## src/rtl/ascii_result_tx.sv

```systemverilog
// Converts an 8-bit adder sum (0..255) into ASCII decimal digits, most significant first,
// with leading zeros suppressed and an optional terminator, one character per valid/ready transfer.
module ascii_result_tx #(
    parameter bit         TERM_EN   = 1'b1,
    parameter logic [6:0] TERM_CHAR = 7'h0D
) (
    input  logic       clk,
    input  logic       rst,
    input  logic       start,
    input  logic [7:0] num_in,
    output logic [6:0] char_out,
    output logic       char_valid,
    input  logic       char_ready,
    output logic       busy,
    output logic       done
);

    typedef enum logic [1:0] {
        IDLE = 2'd0,
        CONV = 2'd1,
        SEND = 2'd2,
        FIN  = 2'd3
    } state_t;

    function automatic logic [3:0] add3(input logic [3:0] nib);
        if (nib >= 4'd5) begin
            add3 = nib + 4'd3;
        end else begin
            add3 = nib;
        end
    endfunction

    function automatic logic [6:0] digit_char(input logic [3:0] nib);
        digit_char = 7'h30 + {3'b000, nib};
    endfunction

    state_t          state_r, state_next_s;
    logic [7:0]      bin_r, bin_next_s;
    logic [11:0]     bcd_r, bcd_next_s;
    logic [3:0]      cnt_r, cnt_next_s;
    logic [3:0][6:0] chars_r, chars_next_s;
    logic [1:0]      last_r, last_next_s;
    logic [1:0]      idx_r, idx_next_s;
    logic [6:0]      char_out_r, char_out_next_s;
    logic            char_valid_r, char_valid_next_s;
    logic            busy_r, busy_next_s;
    logic            done_r, done_next_s;

    logic [19:0]     step_s;
    logic [3:0]      h_s, t_s, u_s;
    logic [3:0][6:0] list_s;
    logic [1:0]      list_last_s;
    logic [1:0]      idx_inc_s;

    // One shift-and-add-3 step over {H,T,U,bin}
    assign step_s    = {add3(bcd_r[11:8]), add3(bcd_r[7:4]), add3(bcd_r[3:0]), bin_r} << 5'd1;
    assign h_s       = step_s[19:16];
    assign t_s       = step_s[15:12];
    assign u_s       = step_s[11:8];
    assign idx_inc_s = idx_r + 2'd1;

    // Character list from the final BCD value; only meaningful on the last conversion step
    always_comb begin
        list_s      = '0;
        list_last_s = 2'd0;
        if (h_s != 4'd0) begin
            list_s[0]   = digit_char(h_s);
            list_s[1]   = digit_char(t_s);
            list_s[2]   = digit_char(u_s);
            list_s[3]   = TERM_CHAR;
            list_last_s = TERM_EN ? 2'd3 : 2'd2;
        end else if (t_s != 4'd0) begin
            list_s[0]   = digit_char(t_s);
            list_s[1]   = digit_char(u_s);
            list_s[2]   = TERM_CHAR;
            list_last_s = TERM_EN ? 2'd2 : 2'd1;
        end else begin
            list_s[0]   = digit_char(u_s);
            list_s[1]   = TERM_CHAR;
            list_last_s = TERM_EN ? 2'd1 : 2'd0;
        end
    end

    // Next-state and next-output logic; outputs are computed here and registered below
    always_comb begin
        state_next_s      = state_r;
        bin_next_s        = bin_r;
        bcd_next_s        = bcd_r;
        cnt_next_s        = cnt_r;
        chars_next_s      = chars_r;
        last_next_s       = last_r;
        idx_next_s        = idx_r;
        char_out_next_s   = char_out_r;
        char_valid_next_s = char_valid_r;
        busy_next_s       = busy_r;
        done_next_s       = 1'b0;
        case (state_r)
            IDLE: begin
                if (start) begin
                    state_next_s = CONV;
                    bin_next_s   = num_in;
                    bcd_next_s   = 12'h000;
                    cnt_next_s   = 4'd8;
                    busy_next_s  = 1'b1;
                end else begin
                    busy_next_s  = 1'b0;
                end
            end
            CONV: begin
                bin_next_s = step_s[7:0];
                bcd_next_s = step_s[19:8];
                cnt_next_s = cnt_r - 4'd1;
                if (cnt_r == 4'd1) begin
                    state_next_s      = SEND;
                    chars_next_s      = list_s;
                    last_next_s       = list_last_s;
                    idx_next_s        = 2'd0;
                    char_out_next_s   = list_s[0];
                    char_valid_next_s = 1'b1;
                end else begin
                    state_next_s      = CONV;
                end
            end
            SEND: begin
                if (char_ready) begin
                    if (idx_r == last_r) begin
                        state_next_s      = FIN;
                        char_valid_next_s = 1'b0;
                        busy_next_s       = 1'b0;
                        done_next_s       = 1'b1;
                    end else begin
                        idx_next_s        = idx_inc_s;
                        char_out_next_s   = chars_r[idx_inc_s];
                    end
                end else begin
                    state_next_s = SEND;
                end
            end
            FIN: begin
                state_next_s = IDLE;
            end
            default: begin
                state_next_s      = IDLE;
                char_valid_next_s = 1'b0;
                busy_next_s       = 1'b0;
            end
        endcase
    end

    // State and datapath registers with synchronous reset
    always_ff @(posedge clk) begin
        if (rst) begin
            state_r      <= IDLE;
            bin_r        <= 8'h00;
            bcd_r        <= 12'h000;
            cnt_r        <= 4'd0;
            chars_r      <= '0;
            last_r       <= 2'd0;
            idx_r        <= 2'd0;
            char_out_r   <= 7'h00;
            char_valid_r <= 1'b0;
            busy_r       <= 1'b0;
            done_r       <= 1'b0;
        end else begin
            state_r      <= state_next_s;
            bin_r        <= bin_next_s;
            bcd_r        <= bcd_next_s;
            cnt_r        <= cnt_next_s;
            chars_r      <= chars_next_s;
            last_r       <= last_next_s;
            idx_r        <= idx_next_s;
            char_out_r   <= char_out_next_s;
            char_valid_r <= char_valid_next_s;
            busy_r       <= busy_next_s;
            done_r       <= done_next_s;
        end
    end

    assign char_out   = char_out_r;
    assign char_valid = char_valid_r;
    assign busy       = busy_r;
    assign done       = done_r;

endmodule
```

## config.mk

```make
export PLATFORM = ihp-sg13g2
export DESIGN_NAME = ascii_result_tx
export DESIGN_NICKNAME = d
export VERILOG_FILES = /design/src/rtl/ascii_result_tx.sv
export SDC_FILE = /design/constraint.sdc
export NUM_CORES = 1
export LEC_CHECK = 0
export BUFFER_PORTS_ARGS = -buffer_cell sg13g2_buf_2
export CORE_MARGIN = 25
export CORE_UTILIZATION = 31
export CTS_BUF_LIST = sg13g2_buf_16
export DETAILED_ROUTE_END_ITERATION = 7
export PLACE_DENSITY = 0.46
export SLEW_MARGIN = 40
export SYNTH_ARGS = -nofsm -noshare
export SYNTH_HDL_FRONTEND = slang
export SYNTH_SLANG_ARGS = --single-unit
```

## constraint.sdc

```tcl
create_clock -name clk -period 1.6 [get_ports clk]
set_input_delay 0.32 -clock clk [delete_from_list [all_inputs] [get_ports clk]]
set_output_delay 0.32 -clock clk [all_outputs]
set_load 0.01 [all_outputs]
```

* Yosys cells after proc, flatten, opt, wreduce, memory -nomap -nowiden
Index checks and enable logic that the tools add are counted.
** Word-level totals
- Flip-flop bits (word level) :: 68
- Input bits :: 12
- Output and inout bits :: 10
** Cells by class
- $add $sub $neg :: 8
- Magnitude comparators :: 4
- Equal/unequal tests :: 11
- Muxes and demuxes :: 37
- Bitwise operators :: 2
- Reductions and logical operators :: 13
** Operators by type and width (number)
- $mux 7 :: 4
- $pmux 12 s2 :: 1
- $add 6x4->7 const A :: 3
- $mux 21 :: 1
- $mux 4 :: 5
- $mux 2 :: 9
- $pmux 8 s2 :: 1
- $bmux 7 s2 :: 1
- $mux 14 :: 1
- $pmux 7 s2 :: 1
- $ge 4x3->1 const B :: 3
- $mux 12 :: 1
- $ne 2x2->1 const B :: 5
- $add 4x2->4 const B :: 2
- $mux 8 :: 1
- $pmux 2 s4 :: 1
- $pmux 4 s2 :: 1
- $reduce_and 4->1 :: 2
- $reduce_bool 4->1 :: 2
- $reduce_and 2->1 :: 3
- $reduce_bool 2->1 :: 3
- $mux 1 :: 5
- $eq 2x2->1 const B :: 2
- $eq 4x1->1 const B :: 1
- 14 further kinds :: 16

* Logic depth before layout (Yosys ltp)
- Depth in word-level cells :: 7
- Depth in mapped cells :: 8

* Worst setup path after synthesis
OpenSTA, ideal clock, no wires.
- Path kind :: flip-flop to flip-flop
- Start point :: register bcd_r[5]
- End point :: register chars_r[10] (netlist name)
- Data arrival time :: 0.967 ns
- Required time :: 1.462 ns
- Path slack :: 0.495 ns
- Cell stages (with the launch flop) :: 8
- Path buffers :: 2
- Period minus slack after synthesis :: 1.105 ns
- Cell sequence :: dfrbpq_1 -> buf_8 -> o21ai_1 -> xnor2_1 -> or2_1 -> buf_8 -> nor4_1 -> nor4_1
** Between the ends
- Word-level cells in the longest chain between the ends :: 5
- Elaborated cells on any way between the ends :: 8
- Those cells by class :: 2 x add/sub; 1 x order compare; 3 x mux; 2 x reduce/logical
** Ends and longest elaborated chain
- start, declared :: line 39 : logic [11:0] bcd_r, bcd_next_s;
- start signal, assigned :: line 167 : bcd_r <= bcd_next_s;
- $add 4x2->4 or $ge 4x3->1 (tied branches) :: line 27, 26
- $mux 4 (*) :: line 26 : if (nib >= 4'd5) begin
- parallel branches: the longest is 2 deep, another holds $add 6x4->7
- $mux 21 (*) :: line 66 : if (h_s != 4'd0) begin
- end signal, assigned :: line 169 : chars_r <= chars_next_s;
- end, declared :: line 41 : logic [3:0][6:0] chars_r, chars_next_s;
Every way passes the cells marked *.
A chain may end at the register's enable or synchronous reset.

* Worst setup path in the final report
- Start point :: register bcd_r[4]
- End point :: register chars_r[10] (netlist name)
The elaborated chain is that of the path after synthesis.

==> impl_metrics.xml <==
<?xml version="1.0" encoding="UTF-8"?>
<metrics>
  <group name="status">
    <metric name="outcome" unit="">complete, no violations</metric>
  </group>
  <group name="routing">
    <metric name="wl" unit="mm">9.99</metric>
    <metric name="initialDrtViolationCount" unit="">119</metric>
    <metric name="number_of_iterations_in_the_first_detailed_routing_pass" unit="">4</metric>
    <metric name="drc" unit="">0</metric>
    <metric name="detail_route.wirelength.metal2" unit="mm">5.25</metric>
    <metric name="detail_routed_via_count_per_cell" unit="">5.87</metric>
    <metric name="detailroute.wirelength.metal3" unit="mm">4.62</metric>
    <metric name="drt-wirelength-per-cell" unit="um">23.0</metric>
    <metric name="wl_metal4" unit="um">114</metric>
    <metric name="number_of_nets_with_antenna_violations_after_detailed_routing" unit="">0</metric>
    <metric name="routed-via-count" unit="">2547</metric>
  </group>
  <group name="clock_network">
    <metric name="max-clock-path-buffers" unit="">2</metric>
    <metric name="h-tree-depth" unit="">3</metric>
    <metric name="cts_tree" unit="">built</metric>
    <metric name="clk_transition_reported_paths" unit="ns">0.03</metric>
    <metric name="postCtsResizedCells" unit="">0</metric>
    <metric name="clock-sinks" unit="">52</metric>
    <metric name="clock-root-buffer" unit="">sg13g2_buf_16</metric>
    <metric name="post_cts.repair.setup_buffers" unit="">0</metric>
    <metric name="cts_hold_repair.buffers" unit="">0</metric>
    <metric name="clock_latency" unit="ns">0.16</metric>
    <metric name="tritoncts.num_buffers" unit="">9</metric>
  </group>
  <group name="cells_and_area">
    <metric name="nNetsFinal" unit="">444</metric>
    <metric name="multiInputGateArea" unit="um^2">2520</metric>
    <metric name="final_cell_count_no_fill" unit="">434</metric>
    <metric name="n_fill_cell" unit="">1111</metric>
    <metric name="drive_above_1_share" unit="">0.0968</metric>
    <metric name="diodes" unit="">0</metric>
    <metric name="area.sequential" unit="um^2">2550</metric>
    <metric name="area_delta_synth_final" unit="%">17.0</metric>
  </group>
  <group name="timing">
    <metric name="finalCriticalPeriod" unit="ns">1.39</metric>
    <metric name="final_min_period_over_clock_period" unit="">0.870</metric>
    <metric name="setup-tns-final" unit="ns">0</metric>
    <metric name="relSlewSlack" unit="">0.826</metric>
    <metric name="fmax" unit="MHz">718</metric>
    <metric name="finalClockSkew" unit="ns">0.00164</metric>
    <metric name="setup_viol" unit="">0</metric>
    <metric name="timing.final.max_slew_violations" unit="">0</metric>
    <metric name="fanout_violations" unit="">0</metric>
    <metric name="worst_slew_pin_slew" unit="ns">0.437</metric>
    <metric name="hold_violations" unit="">0</metric>
    <metric name="rsz0062_at_grt" unit="">no</metric>
  </group>
  <group name="floorplan">
    <metric name="ioPinCount" unit="">22</metric>
    <metric name="die_w" unit="um">183</metric>
    <metric name="placement_rows" unit="">34</metric>
    <metric name="die_height" unit="um">183</metric>
    <metric name="num_tapcells" unit="">0</metric>
    <metric name="floorplan.die_area" unit="um^2">33400</metric>
    <metric name="initial_utilization" unit="">0.321</metric>
    <metric name="coreArea" unit="um^2">17000</metric>
  </group>
  <group name="place">
    <metric name="port_buf_inserts" unit="">20</metric>
    <metric name="place_congestion" unit="">0.480</metric>
    <metric name="detailedPlacementHpwl" unit="mm">7.78</metric>
    <metric name="cell_count_after_placement" unit="">421</metric>
  </group>
  <group name="global_routing">
    <metric name="grt_max_degree" unit="">9</metric>
    <metric name="overflow" unit="">0</metric>
    <metric name="via_count_of_the_first_global_routing_pass" unit="">2693</metric>
    <metric name="grt_antenna_before_repair" unit="">0</metric>
    <metric name="grtUsageTotal" unit="">0.0416</metric>
    <metric name="grt_first_pass_wirelength" unit="mm">16.3</metric>
  </group>
  <group name="power">
    <metric name="peakVddDrop" unit="uV">5130</metric>
    <metric name="p_per_area" unit="nW/um^2">511</metric>
    <metric name="power_leakage" unit="nW">684</metric>
    <metric name="power" unit="mW">3.26</metric>
  </group>
  <group name="logic_synthesis">
    <metric name="synth_flop_cell" unit="">sg13g2_dfrbpq_1</metric>
    <metric name="synth_seq_cells" unit="">52</metric>
    <metric name="ys_seq_area_frac" unit="">0.467</metric>
    <metric name="yosysTopAreaCell" unit="">sg13g2_dfrbpq_1</metric>
    <metric name="post-synth-top-area-fraction" unit="">0.467</metric>
    <metric name="yosys_warnings" unit="">1</metric>
    <metric name="synth_cell_types" unit="">35</metric>
    <metric name="synthesis.instances" unit="">347</metric>
    <metric name="synthesis.area" unit="um^2">5450</metric>
    <metric name="syn_area_per_cell" unit="um^2">15.7</metric>
    <metric name="yosys-top-cells-area" unit="">sg13g2_dfrbpq_1 (47%), sg13g2_o21ai_1 (7.5%), sg13g2_nor2_1 (6.3%), sg13g2_a21oi_1 (3.8%), sg13g2_nor3_1 (3.7%)</metric>
  </group>
  <group name="critical_path">
    <metric name="regToRegStartpoint" unit="">bcd_r[4]</metric>
    <metric name="crit_path_start" unit="">bcd_r[4]</metric>
    <metric name="crit_slowest_cell" unit="">sg13g2_xnor2_1</metric>
    <metric name="path_max_fanout" unit="">8</metric>
    <metric name="critical_path_buf_inv_count" unit="">0</metric>
    <metric name="timing_worst_setup_path_type" unit="">flop to flop</metric>
    <metric name="setup.worst_path.start_class" unit="">flop</metric>
    <metric name="critical_path_s_most_frequent_cell" unit="">sg13g2_nor4_1</metric>
    <metric name="crit_arrival" unit="ns">1.40</metric>
    <metric name="path_delay_family" unit="">simple AND/OR/NAND/NOR gates</metric>
    <metric name="critical-path-max-stage-delay" unit="ns">0.38</metric>
    <metric name="worstPathCellList" unit="">o21ai_1 &gt; xnor2_1 &gt; or2_1 &gt; nor4_1 &gt; nor4_1</metric>
    <metric name="required" unit="ns">1.61</metric>
    <metric name="endpoint_kind" unit="">flop</metric>
  </group>
  <group name="flow_run">
    <metric name="max-cap-violations" unit="">0</metric>
  </group>
  <group name="worst_hold_path">
    <metric name="worst_hold_startpoint" unit="">chars_r[16]</metric>
    <metric name="holdCritPathClass" unit="">flop to flop</metric>
  </group>
</metrics>
tightest hold or removal path: stages, from the launching register on:
cell and delay, ns:
sg13g2_dfrbpq_1 0.17, sg13g2_nand3_1 0.04, sg13g2_o21ai_1 0.04
state kept, by name (all words and copies together), names as in the netlist:
| name | count |
|---|---|
| bcd_r | 12 |
| busy | 1 |
| state_r | 2 |
| char_out | 5 |
| chars_r | 15 |
| last_r | 1 |
| bin_r | 8 |
| cnt_r | 4 |
| done | 1 |
| idx_r | 2 |
| char_valid | 1 |
layout by cell type (no fill, tap or decap), types with 2 or more instances in the layout:
| master | count |
|---|---|
| sg13g2_a21oi_1 | 23 |
| sg13g2_buf_1 | 24 |
| sg13g2_mux2_1 | 5 |
| sg13g2_a21o_1 | 8 |
| sg13g2_and2_1 | 3 |
| sg13g2_buf_16 | 9 |
| sg13g2_mux2_2 | 3 |
| sg13g2_nor2_1 | 47 |
| sg13g2_or3_1 | 2 |
| sg13g2_dfrbpq_1 | 52 |
| sg13g2_inv_1 | 18 |
| sg13g2_nand3b_1 | 4 |
| sg13g2_nor2b_1 | 7 |
| sg13g2_mux4_1 | 3 |
| sg13g2_xnor2_1 | 4 |
| sg13g2_nor4_1 | 6 |
| sg13g2_nand2_1 | 21 |
| sg13g2_a22oi_1 | 16 |
| sg13g2_nand2b_1 | 5 |
| sg13g2_and3_1 | 4 |
| sg13g2_nor2_2 | 2 |
| sg13g2_a221oi_1 | 5 |
| sg13g2_nor3_1 | 22 |
| sg13g2_buf_2 | 23 |
| sg13g2_o21ai_1 | 45 |
| sg13g2_nand3_1 | 12 |
| sg13g2_tiehi | 52 |
power by group:
part	internal, mW	total, mW	switching, mW
sequential	1.82	1.85	0.0220
combinational	0.0740	0.192	0.118
clock	0.825	1.22	0.396
routing by layer:
metal | vias to the layer above | part of all wire | global-route usage
Metal5 | - | 0 | 0
Metal3 | 23 | 0.46 | 0.0694
Metal1 | 1384 | - | -
Metal4 | 0 | 0.011 | 0
Metal2 | 1140 | 0.53 | 0.100
through the flow:
step	hold WS (ns)	worst slack, ns	util	cell area [um^2]
final	0.284	0.208	0.376	6380
after global routing	0.307	0.0403	0.376	6380
after CTS	0.288	0.211	0.376	6380
after detailed placement	0.281	0.222	0.351	5950
after global placement	0.280	0.215	0.351	5950
after floorplan	0.266	0.495	-	5820
cells in the mapped netlist (2+ instances only):
| library cell | number |
|---|---|
| sg13g2_a21o_1 | 8 |
| sg13g2_a21oi_1 | 23 |
| sg13g2_a221oi_1 | 5 |
| sg13g2_a22oi_1 | 16 |
| sg13g2_and2_1 | 3 |
| sg13g2_and3_1 | 4 |
| sg13g2_buf_1 | 14 |
| sg13g2_buf_2 | 5 |
| sg13g2_buf_4 | 2 |
| sg13g2_buf_8 | 5 |
| sg13g2_dfrbpq_1 | 52 |
| sg13g2_inv_1 | 14 |
| sg13g2_mux2_1 | 5 |
| sg13g2_mux2_2 | 3 |
| sg13g2_mux4_1 | 3 |
| sg13g2_nand2_1 | 21 |
| sg13g2_nand2b_1 | 5 |
| sg13g2_nand3_1 | 12 |
| sg13g2_nand3b_1 | 4 |
| sg13g2_nor2_1 | 47 |
| sg13g2_nor2_2 | 2 |
| sg13g2_nor2b_1 | 7 |
| sg13g2_nor3_1 | 22 |
| sg13g2_nor4_1 | 6 |
| sg13g2_o21ai_1 | 45 |
| sg13g2_or3_1 | 2 |
| sg13g2_xnor2_1 | 4 |
area by class of cell:
cell class,count,share of cell area
Clock buffer,9,0.0640
Clock inverter,4,0.00341
Inverter,14,0.0119
Multi-Input combinational cell,253,0.395
Sequential cell,52,0.399
Tie cell,53,0.0603
Timing Repair Buffer,49,0.0660
kinds of logic (layout without fill, tap and decap cells):
family	after synthesis	after routing	share of synthesized area
flip-flops	52	52	0.467
AND/OR/NAND/NOR	139	139	0.221
multiplexers	11	11	0.0486
other	2	53	0.00266
XOR/XNOR	5	5	0.0133
buffers and inverters	40	76	0.0679
AO/OA/AOI/OAI	98	98	0.180
worst paths after layout:
kind | endpoint | slack [ns] | cells after the start
max | chars_r[10] | 0.21 | 5
min | chars_r[16] | 0.28 | 2
max reg2reg | chars_r[10] | 0.21 | 5
min reg2reg | chars_r[16] | 0.28 | 2
Note: power is estimated with default switching activity, not from simulation.
